$ cat src/rtl/dp_mem_responder_pkg.sv
// Shared types for the memory-side responder: RAM handshake state, word type, responder FSM.
// Pure declarations, no logic.
package dp_mem_responder_pkg;

  typedef logic [31:0] word_t;

  typedef enum logic [1:0] {FREE, BUSY, ACCESS, ERROR} ramstate_t;

  typedef enum logic [1:0] {IDLE, DACC, IACC, HALTED} resp_state_t;

endpackage

$ cat src/rtl/ibuf_entry.sv
// One-entry instruction buffer: fill on RAM fetch, drop on matching store, zero-latency compare.
// Latency: hit is combinational on lookup_addr; fill/invalidate take effect next cycle.
module ibuf_entry
  import dp_mem_responder_pkg::*;
(
  input  logic  CLK,
  input  logic  nRST,
  input  logic  fill,
  input  word_t fill_addr,
  input  word_t fill_data,
  input  logic  inval,
  input  word_t inval_addr,
  input  word_t lookup_addr,
  output logic  hit,
  output word_t data
);

  logic  valid;
  word_t addr;

  always_ff @(posedge CLK or negedge nRST) begin
    if (!nRST) begin
      valid <= 1'b0;
      addr  <= '0;
      data  <= '0;
    end else if (fill) begin
      valid <= 1'b1;
      addr  <= fill_addr;
      data  <= fill_data;
    end else if (inval && inval_addr == addr) begin
      valid <= 1'b0;
    end
  end

  assign hit = valid && (lookup_addr == addr);

endmodule

$ cat src/rtl/dp_mem_responder.sv
// Serves imem/dmem requests over one RAM port (dmem first); hits pulse in the RAM ACCESS cycle, ibuf hits in the request cycle.
// Backpressure: requester holds REN/WEN until its hit; RAM stalls via ramstate, bounded by TIMEOUT.
module dp_mem_responder
  import dp_mem_responder_pkg::*;
#(
  parameter int TIMEOUT = 64,
  parameter bit IBUF_EN = 1'b1
) (
  input  logic      CLK,
  input  logic      nRST,
  input  logic      halt,
  input  logic      imemREN,
  input  word_t     imemaddr,
  input  logic      dmemREN,
  input  logic      dmemWEN,
  input  word_t     dmemaddr,
  input  word_t     dmemstore,
  output logic      ihit,
  output word_t     imemload,
  output logic      dhit,
  output word_t     dmemload,
  output logic      ramREN,
  output logic      ramWEN,
  output word_t     ramaddr,
  output word_t     ramstore,
  input  word_t     ramload,
  input  ramstate_t ramstate,
  output logic      memerr
);

  localparam int CW = $clog2(TIMEOUT) + 1;

  resp_state_t   state;
  word_t         lat_addr, lat_store;
  logic          lat_wen, halt_seen;
  logic [CW-1:0] wait_cnt;

  logic  in_acc, acc_ok, acc_err, done;
  logic  ibuf_match, ibuf_hit_now, ibuf_fill, ibuf_inval;
  word_t ibuf_data;

  assign in_acc  = (state == DACC) || (state == IACC);
  assign acc_ok  = in_acc && (ramstate == ACCESS);
  assign acc_err = in_acc && !acc_ok && ((ramstate == ERROR) || (wait_cnt == CW'(TIMEOUT - 1)));
  assign done    = acc_ok || acc_err;

  // Buffer hit only when nothing of higher priority claims this IDLE cycle.
  assign ibuf_hit_now = IBUF_EN && (state == IDLE) && !halt && !dmemREN && !dmemWEN
                        && imemREN && ibuf_match;

  assign ihit     = ibuf_hit_now || ((state == IACC) && done);
  assign imemload = ibuf_hit_now ? ibuf_data :
                    ((state == IACC) && acc_ok) ? ramload : '0;
  assign dhit     = (state == DACC) && done;
  assign dmemload = ((state == DACC) && acc_ok && !lat_wen) ? ramload : '0;

  assign ramREN   = (state == IACC) || ((state == DACC) && !lat_wen);
  assign ramWEN   = (state == DACC) && lat_wen;
  assign ramaddr  = in_acc ? lat_addr : '0;
  assign ramstore = ramWEN ? lat_store : '0;

  assign ibuf_fill  = IBUF_EN && (state == IACC) && acc_ok;
  assign ibuf_inval = (state == DACC) && done && lat_wen;

  ibuf_entry u_ibuf (
    .CLK         (CLK),
    .nRST        (nRST),
    .fill        (ibuf_fill),
    .fill_addr   (lat_addr),
    .fill_data   (ramload),
    .inval       (ibuf_inval),
    .inval_addr  (lat_addr),
    .lookup_addr (imemaddr),
    .hit         (ibuf_match),
    .data        (ibuf_data)
  );

  always_ff @(posedge CLK or negedge nRST) begin
    if (!nRST) begin
      state     <= IDLE;
      lat_addr  <= '0;
      lat_store <= '0;
      lat_wen   <= 1'b0;
      halt_seen <= 1'b0;
      wait_cnt  <= '0;
      memerr    <= 1'b0;
    end else begin
      case (state)
        IDLE: begin
          wait_cnt  <= '0;
          halt_seen <= 1'b0;
          if (halt) begin
            state <= HALTED;
          end else if (dmemREN || dmemWEN) begin
            state     <= DACC;
            lat_addr  <= dmemaddr;
            lat_store <= dmemstore;
            lat_wen   <= dmemWEN;
          end else if (imemREN && !ibuf_hit_now) begin
            state    <= IACC;
            lat_addr <= imemaddr;
            lat_wen  <= 1'b0;
          end
        end
        DACC, IACC: begin
          if (halt) halt_seen <= 1'b1;
          // A halt raised mid-access lets the access finish before parking.
          if (done) begin
            wait_cnt <= '0;
            state    <= (halt || halt_seen) ? HALTED : IDLE;
            if (acc_err) memerr <= 1'b1;
          end else begin
            wait_cnt <= wait_cnt + 1'b1;
          end
        end
        default: ;
      endcase
    end
  end

endmodule

$ cat config.mk
export PLATFORM = asap7
export DESIGN_NAME = dp_mem_responder
export DESIGN_NICKNAME = d
export VERILOG_FILES = /design/src/rtl/dp_mem_responder_pkg.sv /design/src/rtl/ibuf_entry.sv /design/src/rtl/dp_mem_responder.sv
export SDC_FILE = /design/constraint.sdc
export NUM_CORES = 1
export LEC_CHECK = 0
export ABC_AREA = 1
export ABC_CLOCK_PERIOD_IN_PS = 270
export BUFFER_PORTS_ARGS = -buffer_cell BUFx3_ASAP7_75t_R
export CAP_MARGIN = 20
export CORE_UTILIZATION = 35
export CORNER = BC
export DETAILED_ROUTE_END_ITERATION = 16
export PLACE_DENSITY_LB_ADDON = 0.08
export RECOVER_POWER = 50
export SYNTH_ARGS = -nofsm -noshare
export SYNTH_HDL_FRONTEND = slang
export SYNTH_SLANG_ARGS = --single-unit
$ cat constraint.sdc
# times in ps, capacitances in fF
create_clock -name CLK -period 270 [get_ports CLK]
set_clock_uncertainty 5 [all_clocks]
set_input_delay 67.5 -clock CLK [delete_from_list [all_inputs] [get_ports CLK]]
set_output_delay 67.5 -clock CLK [all_outputs]
set_load 2 [all_outputs]
==> results of run 1 <==
==> worst register-to-register path, stage by stage, from the launching register on <==
cell and delay [ps]:
DFFASRHQNx1 44, BUFx3 18, BUFx6f 13, NOR2x2 9, BUFx6f 16, NOR2x2 21, BUFx6f 23, BUFx3 20
BUFx6f 15, INVx3 9, AOI21x1 13, BUFx6f 17, AND3x1 19
==> cells by family after synthesis <==
group,synth area share [%]
compound gates,19.5
xor+xnor,8.16
buf+inv,6.90
flops,41.9
other cells,0.0343
simple gates,23.6
==> metal layers <==
| metal | routed length, um | up-vias |
|---|---|---|
| M1 | - | 3926 |
| M2 | 1500 | 5780 |
| M3 | 1580 | 563 |
| M4 | 307 | 168 |
| M5 | 154 | 0 |
| M6 | 0 | 0 |
| M7 | 0 | - |
==> area by class of cell <==
type / count / share of cell area (%)
clock buffers: 24 / 2.56
repair buffers: 393 / 22.0
clock inverters: 8 / 0.343
well taps: 140 / 2.24
multi-input cells: 646 / 38.1
tie cells: 141 / 3.38
flip-flops and latches: 141 / 29.3
inverters: 87 / 2.15
==> what timing repair did <==
action / CTS / global route
gates cloned: 13 / 1
hold endpoints to repair: 0 / 0
gates resized for setup: 159 / 48
endpoints found under the setup margin: 132 / 133
setup buffers: 29 / 4
pin swaps: 31 / 19
==> power by group through the flow <==
| stage | clock, W | combinational (W) | sequential [W] |
|---|---|---|---|
| after floorplan | 0 | 0.00189 | 0.00165 |
| after global placement | 0 | 0.00261 | 0.00166 |
| after detailed placement | 0 | 0.00262 | 0.00167 |
| after CTS | 0.000834 | 0.00304 | 0.00167 |
| after global routing | 0.000856 | 0.00323 | 0.00171 |
| final | 0.000819 | 0.00310 | 0.00168 |
==> worst paths after layout <==
path	startpoint	endpoint	slack (ps)	cells after the start
max in group asynchronous	nRST	lat_store[17]$_DFFE_PN0P_	166	2
hold / removal	dmemstore[30]	lat_store[30]$_DFFE_PN0P_	10	2
hold reg to reg	halt_seen$_DFFE_PN0P_	halt_seen$_DFFE_PN0P_	34	1
setup / recovery	u_ibuf.addr[19]$_DFFE_PN0P_	imemload[7]	-63	9
min in group asynchronous	nRST	u_ibuf.addr[0]$_DFFE_PN0P_	29	2
setup reg to reg	state[0]$_DFFE_PN0P_	wait_cnt[3]$_DFFE_PN0P_	12	12
==> stage by stage <==
stage	setup slack [ps]	hold slack (ps)
floorplan	1.64	32.0
global placement	-27.6	33.1
detailed placement	-28.6	33.7
CTS	-64.2	6.26
global route	-75.7	5.45
finish	-63.0	9.73
==> sequential cells by signal (all words and copies together) (netlist names) <==
register,flops
halt_seen,1
lat_addr,32
lat_store,32
lat_wen,1
memerr,1
state,2
u_ibuf.addr,32
u_ibuf.data,32
u_ibuf.valid,1
wait_cnt,7
==> layout by cell type, fill, tap and decap left out, types with 2 or more instances in the layout <==
cell type	synthesis	final
AO32x1	33	33
INVx2	0	3
NOR2x1	103	71
NOR3x1	4	3
INVx1	87	82
XNOR2x2	11	11
BUFx12	0	3
INVx3	0	7
OAI21x1	72	72
NAND2x2	1	3
BUFx12f	1	10
BUFx4	0	2
NAND2x1	68	66
AO21x1	135	135
BUFx6f	4	69
TIEHIx1	1	141
BUFx3	0	309
NAND3x1	2	2
AND3x1	70	69
BUFx2	57	5
XOR2x2	54	54
DFFASRHQNx1	141	141
AND2x2	70	37
NOR2x2	2	34
BUFx8	0	3
OR4x1	11	11
BUFx10	0	16
AOI21x1	4	4
INVx4	0	2
AND2x4	1	34
==> flow_summary.yaml, run 1 <==
outcome:
  outcome: "complete, but fails checks"
  failing_checks: "setup timing"
critical_path:
  cp_slowest_cell: "DFFASRHQNx1"
  worst_path_largest_cell_delay_ps: 45
  crit_required_ps: 198
  cp_data_arrival_time_ps: 261
  critical_path_class: "reg -> out"
  startpoint_type: "register"
  end_kind: "primary output"
  critPathBufInv: 3
  highest_net_fanout_along_the_worst_path: 8
  critPathTopFamily: "simple AND/OR/NAND/NOR gates"
  crit_path_cell_trace: "BUFx3 -> AOI22x1 -> NAND2x1 -> NOR2x1 -> NAND2x1 -> NOR3x2 -> BUFx6f -> AO32x1 -> BUFx3"
layout:
  area_growth_syn_to_layout_pct: 43.0
  final-seq-area_um2: 53.5
  fin_cells: 1580
  num_antenna_cells: 0
  finish.utilization_pct: 50.7
  fillers: 2031
  finalNetCount: 1563
  multiInputGateArea_um2: 69.5
  post-route-cell-area_um2: 183
  drive_above_1_share_pct: 42.2
clock_network:
  cts-hold-fix-buffers: 0
  clock_tree_from_tritoncts: "done"
  clkTransAtPathRegs_ps: 12
  h-tree-depth: 4
  cts_root_buf: "BUFx4"
  later_pin_clock_latency_in_the_skew_report_ps: 64
  cts_sinks: 141
  number_of_buffers_added_by_the_clock_tree_synthesis_step: 17
  clock_tree_buffer_depth: 2
timing:
  max_slew.worst_pin.slew_ps: 198
  finalSetupTns_ps: -5565
  worst_slack_ps: -63.0
  slew_violations: 0
  achievable_frequency_ghz: 3.00
  final-hold-violation-count: 0
  unrepaired_setup_endpoints_after_global_routing: "yes"
  max_slew_margin_pct: 38.1
  report.final.setup_viol: 131
  layout_worst_path_cycle_share_pct: 123
  finalWorstPathRequiredPeriod_ps: 333
detailed_routing:
  post_drt_via_cell_ratio: 6.61
  drt-pass1-iter-count: 4
  antenna_left: 0
  dr.first_iter.drc_count: 225
  route.detailed.drc: 0
  wl_um: 3540
  avgRoutedWirePerCell_um: 2.24
  routed-via-count: 10437
pwr:
  power_switching_share_pct: 38.0
  finalPower_w: 0.00560
  power.share.combinational_pct: 55.4
  power_leakage_nw: 110
  clockPowerShare_pct: 14.6
  power_density_mw_per_mm2: 30700
  vdd_ir_drop_max_mv: 7.15
  pwr-share-seq_pct: 30.0
  internal_power_w: 0.00348
  power_switching_w: 0.00213
place:
  hpwl_um: 2550
  dp_cells: 1506
  detailed_place.area_um2: 165
  gp_congestion: 0.549
  io_buffer_count: 268
global_route:
  grt_use_m4_pct: 3.75
  grt_util_all_layers_pct: 9.62
  grt.m3_usage_pct: 17.5
  vias_in_the_first_global_route: 9786
  gr-usage-m2_pct: 23.2
  globalRoute.totalOverflow: 0
  grt_first_pass_wirelength_um: 5410
  grt_max_degree: 56
  grt_busiest_layer: "M2"
floorplan:
  dieArea_um2: 445
  fp.dieH_um: 21.1
  die_width_um: 21.1
  initial_utilization_pct: 35.4
  fp.coreArea_um2: 360
  num_rows: 70
  boundaryPins: 269
logic_synthesis:
  synth_cell_types: 27
  postSynthCellCount: 937
  synth_seq_cells: 141
  synth.avg_cell_area_um2: 0.136
  synth_top_flop_cell: "DFFASRHQNx1"
  yosys.cell_count.top_type: "DFFASRHQNx1"
  yosysSeqAreaShare_pct: 41.9
  synthTopCellsByCount: "DFFASRHQNx1, AO21x1, NOR2x1"
  ys_top_cells_by_area: "DFFASRHQNx1, AO21x1, NOR2x1"
  post_synth_instance_area_um2: 128
  asyncSetResetFlopFracSynth_pct: 100
  synth_top_cell_by_area: "DFFASRHQNx1"
  synth_top_area_share_pct: 41.9
  synth.yosys.warnings: 1
worst_hold_path:
  worstHoldPathType: "in -> reg"
job:
  cap_viol_max_count: 0
No activity file was read; power rests on OpenSTA's default activity.
==> inputs of run 2 (changes only) <==
- ABC_AREA: 1 -> default
==> flow_summary.yaml, run 2 <==
timing:
  report.final.setup_viol: 133
  achievable_frequency_ghz: 2.85
  hold-worst-slack_ps: 9.25
  final-hold-violation-count: 0
  slew_violations: 0
  max_slew_margin_pct: 43.8
  layout_worst_path_cycle_share_pct: 130
  finalWorstPathRequiredPeriod_ps: 350
  worst_slack_ps: -80.3
  unrepaired_setup_endpoints_after_global_routing: "yes"
  max_slew.worst_pin.slew_ps: 180
  finalSetupTns_ps: -6299
detailed_routing:
  post_drt_via_cell_ratio: 6.66
  route.detailed.drc: 0
  dr.first_iter.drc_count: 184
  drt-pass1-iter-count: 4
  dr_wl_m3_um: 1640
  route.layer.m2.wl_um: 1450
  routed-via-count: 10230
  avgRoutedWirePerCell_um: 2.32
  m4_wire_len_um: 279
  wl_um: 3560
  antenna_left: 0
place:
  dp_worst_setup_slack_ps: -49.0
  hpwl_um: 2710
  gp_congestion: 0.589
  io_buffer_count: 268
worst_hold_path:
  worstHoldPathType: "in -> reg"
layout:
  drive_above_1_share_pct: 51.8
  final-seq-area_um2: 53.5
  mostFrequentLayoutCells: "BUFx3, DFFASRHQNx1, TIEHIx1"
  num_antenna_cells: 0
  finalNetCount: 1523
  area_growth_syn_to_layout_pct: 43.9
  multiInputGateArea_um2: 67.5
  layout.cells.most_common: "BUFx3"
  finish.utilization_pct: 50.9
  fillers: 1952
floorplan:
  num_rows: 69
  dieArea_um2: 432
  fp.dieH_um: 20.8
  fp.coreArea_um2: 349
  initial_utilization_pct: 35.4
  boundaryPins: 269
  die_width_um: 20.8
global_route:
  gr-usage-m2_pct: 23.9
  grt_first_pass_wirelength_um: 5310
  grt_max_degree: 43
  grt.m3_usage_pct: 18.5
  grt_util_all_layers_pct: 9.89
  globalRoute.totalOverflow: 0
  grt_use_m4_pct: 2.58
  vias_in_the_first_global_route: 9446
  grt_busiest_layer: "M2"
outcome:
  failing_checks: "setup timing"
  outcome: "complete, but fails checks"
pwr:
  power_leakage_nw: 115
  vdd_ir_drop_max_mv: 7.57
  power_density_mw_per_mm2: 29800
clock_network:
  clock_tree_from_tritoncts: "done"
  number_of_buffers_added_by_the_clock_tree_synthesis_step: 17
  h-tree-depth: 4
  cts_sinks: 141
  later_pin_clock_latency_in_the_skew_report_ps: 65
  clkTransAtPathRegs_ps: 15
  cts_root_buf: "BUFx4"
  clock_tree_buffer_depth: 2
logic_synthesis:
  synth.yosys.warnings: 1
  yosys.cell_count.top_type: "DFFASRHQNx1"
  synth_top_cell_by_area: "DFFASRHQNx1"
  synth.avg_cell_area_um2: 0.139
  synth_cell_types: 34
  post_synth_instance_area_um2: 123
  synth_top_area_share_pct: 43.3
  yosysSeqAreaShare_pct: 43.3
  ys_top_cells_by_area: "DFFASRHQNx1, AO21x1, NOR2x1"
  synth_top_flop_cell: "DFFASRHQNx1"
  postSynthCellCount: 890
  asyncSetResetFlopFracSynth_pct: 100
  synth_seq_cells: 141
  synthTopCellsByCount: "DFFASRHQNx1, AO21x1, NOR2x1"
job:
  cap_viol_max_count: 0
critical_path:
  critPathBufInv: 2
  worst_path_largest_cell_delay_ps: 46
  critPathTopFamily: "simple AND/OR/NAND/NOR gates"
  critical_path_class: "reg -> out"
  cp_data_arrival_time_ps: 278
  crit_required_ps: 198
  crit_path_cell_trace: "XOR2x2 -> AND5x2 -> AND3x1 -> AND4x2 -> BUFx12f -> AO21x1 -> BUFx3"
  cp_slowest_cell: "DFFASRHQNx1"
  startpoint_type: "register"
  end_kind: "primary output"
  highest_net_fanout_along_the_worst_path: 17
==> run 2: metal layers <==
| layer | vias up | part of all wire (%) |
|---|---|---|
| M6 | 4 | 0 |
| M3 | 555 | 46 |
| M4 | 159 | 7.8 |
| M5 | 4 | 5.4 |
| M2 | 5694 | 41 |
| M7 | - | 0 |
| M1 | 3814 | - |
==> run 2: worst paths after layout <==
path                                       startpoint                     endpoint  slack (ps)  depth (start not counted)
setup / recovery           u_ibuf.addr[4]$_DFFE_PN0P_                 imemload[25]         -80                          7
hold / removal                           dmemstore[2]     lat_store[2]$_DFFE_PN0P_           9                          2
setup reg to reg                 state[1]$_DFFE_PN0P_     lat_addr[21]$_DFFE_PN0P_        -0.3                         12
hold reg to reg                    memerr$_DFFE_PN0P_           memerr$_DFFE_PN0P_          33                          1
max in group asynchronous                        nRST      wait_cnt[0]$_DFFE_PN0P_         108                          3
min in group asynchronous                        nRST  u_ibuf.data[17]$_DFFE_PN0P_          21                          2
==> run 2: timing repair <==
action,4_1_cts,5_1_grt
setup buffers,18,10
endpoints found under the setup margin,132,143
resized for setup,147,45
pin swaps,23,9
hold endpoints to repair,0,1
gates cloned,12,0
hold buffers,0,1
==> run 2: layout make-up <==
type	instances	share of cell area, %
clock buffer	19	2.07
inverter	66	1.67
multi-input combinational	629	38.0
tap	138	2.26
timing repair buffer	391	21.9
clock inverter	12	0.591
sequential	141	30.1
tie	141	3.47
==> run 2: power by group <==
group          internal, W  switching, W
registers          0.00132      0.000389
logic              0.00161       0.00123
clock network     0.000407      0.000349
==> run 2: kinds of logic (layout without fill, tap and decap cells) <==
family          Yosys count  in the layout  share of synthesized area [%]
flops                   141            141                           43.3
buf+inv                 120            488                           6.00
compound gates          232            232                           19.0
xor+xnor                 44             45                           5.72
fa+ha+maj                 1              1                          0.106
simple gates            351            351                           25.9
other cells               1            141                         0.0354
==> run 2: stage by stage <==
step	power, W	instances	area, um^2
floorplan	0.00327	1030	130
global placement	0.00406	1470	161
detailed placement	0.00407	1470	161
CTS	0.00520	1530	175
global route	0.00547	1537	178
finish	0.00530	1537	178
==> inputs of run 3 (changes only) <==
- CORE_UTILIZATION: 35 -> 50
==> flow_summary.yaml, run 3 (synthesized netlist as in run 2, its figures left out) <==
timing:
  achievable_frequency_ghz: 2.87
  report.final.setup_viol: 130
  slew_violations: 0
  max_slew_margin_pct: 63.0
  worst_slack_ps: -78.6
  unrepaired_setup_endpoints_after_global_routing: "yes"
  hold-worst-slack_ps: 11.8
  final-hold-violation-count: 0
  layout_worst_path_cycle_share_pct: 129
  max_slew.worst_pin.slew_ps: 118
  finalWorstPathRequiredPeriod_ps: 349
  finalSetupTns_ps: -5230
floorplan:
  die_width_um: 17.7
  dieArea_um2: 314
  initial_utilization_pct: 51.2
  boundaryPins: 269
  fp.coreArea_um2: 241
  num_rows: 57
  fp.dieH_um: 17.7
pwr:
  finalPower_w: 0.00529
  clockPowerShare_pct: 14.6
  vdd_ir_drop_max_mv: 11.4
  power.share.combinational_pct: 53.0
  internal_power_w: 0.00332
  power_density_mw_per_mm2: 29700
  power_switching_share_pct: 37.2
  power_leakage_nw: 117
  pwr-share-seq_pct: 32.5
  power_switching_w: 0.00197
layout:
  layout.cells.most_common: "BUFx3"
  mostFrequentLayoutCells: "BUFx3, DFFASRHQNx1, TIEHIx1"
  num_antenna_cells: 0
  post-route-cell-area_um2: 178
  fillers: 1271
  area_growth_syn_to_layout_pct: 44.3
  finalNetCount: 1514
  drive_above_1_share_pct: 52.0
global_route:
  grt_first_pass_wirelength_um: 5100
  globalRoute.totalOverflow: 0
  vias_in_the_first_global_route: 9620
  grt_max_degree: 39
  grt_util_all_layers_pct: 12.6
detailed_routing:
  avgRoutedWirePerCell_um: 2.26
  route.detailed.drc: 0
  antenna_left: 0
  post_drt_via_cell_ratio: 6.95
  drt-pass1-iter-count: 4
  routed-via-count: 10460
  wl_um: 3400
  dr.first_iter.drc_count: 228
clock_network:
  clock_tree_buffer_depth: 2
  clock_tree_from_tritoncts: "done"
  number_of_buffers_added_by_the_clock_tree_synthesis_step: 17
  cts_sinks: 141
  cts_root_buf: "BUFx4"
  clkTransAtPathRegs_ps: 12
  later_pin_clock_latency_in_the_skew_report_ps: 63
  h-tree-depth: 4
place:
  gp_congestion: 0.586
  hpwl_um: 2460
  io_buffer_count: 268
  detailed_place.area_um2: 160
critical_path:
  critical_path_class: "reg -> out"
  cp_data_arrival_time_ps: 276
  end_kind: "primary output"
  startpoint_type: "register"
  crit_required_ps: 198
  highest_net_fanout_along_the_worst_path: 17
outcome:
  outcome: "complete, but fails checks"
  failing_checks: "setup timing"
job:
  cap_viol_max_count: 0
worst_hold_path:
  worstHoldPathType: "in -> reg"
## run 3: layout make-up
type | instances | area [um^2] | area share [%]
multi-input combinational | 628 | 68.6 | 38.5
sequential | 141 | 53.5 | 30.0
timing repair buffer | 383 | 38.5 | 21.6
tie | 141 | 6.17 | 3.46
clock buffer | 21 | 3.92 | 2.20
tap | 114 | 3.32 | 1.87
inverter | 66 | 2.99 | 1.68
clock inverter | 11 | 1.21 | 0.679
## run 3: power by group through the flow
stage | Sequential [W] | Clock, W | Combinational [W]
final | 0.00172 | 0.000770 | 0.00280
after global routing | 0.00174 | 0.000797 | 0.00291
after floorplan | 0.00165 | 0 | 0.00163
after detailed placement | 0.00167 | 0 | 0.00235
after global placement | 0.00167 | 0 | 0.00234
after CTS | 0.00168 | 0.000774 | 0.00275
## run 3: final timing paths
path	startpoint	end	slack, ps	depth (start not counted)
worst max-delay path	u_ibuf.addr[20]$_DFFE_PN0P_	imemload[14]	-79	7
worst min-delay path	dmemstore[21]	lat_store[21]$_DFFE_PN0P_	12	2
worst max register to register	state[1]$_DFFE_PN0P_	lat_addr[31]$_DFFE_PN0P_	6	11
worst min register to register	memerr$_DFFE_PN0P_	memerr$_DFFE_PN0P_	33	1
max in group asynchronous	nRST	lat_addr[23]$_DFFE_PN0P_	138	3
min in group asynchronous	nRST	lat_addr[12]$_DFFE_PN0P_	16	2
## run 3: worst max-delay path, stage by stage, from the launching register on
cell and delay (ps):
DFFASRHQNx1 54, NAND2x1 19, AND5x1 34, AND3x1 20
AND4x2 33, BUFx12f 17, AO21x1 16, BUFx3 14
## run 3: through the flow
stage,std cells,setup WS [ps],util (%)
finish,1505,-78.6,73.9
global route,1505,-86.0,73.9
CTS,1500,-76.6,72.0
detailed placement,1439,-43.4,66.3
global placement,1439,-40.1,66.3
floorplan,1030,-12.1,-
## run 3: timing repair
item	4_1_cts	5_1_grt
setup buffers	18	9
cloned	11	4
resized for setup	144	121
hold endpoints to repair	0	1
pin swaps	27	30
setup endpoints to repair	132	160
hold buffers	0	1
## run 3: layer usage
| layer | wire length, um | GRT usage [%] | vias up |
|---|---|---|---|
| M1 | - | - | 3797 |
| M2 | 1220 | 30.2 | 5696 |
| M3 | 1650 | 24.8 | 795 |
| M4 | 373 | 3.11 | 172 |
| M5 | 153 | 4.11 | 0 |
| M6 | 0 | 0 | 0 |
| M7 | 0 | 0 | - |
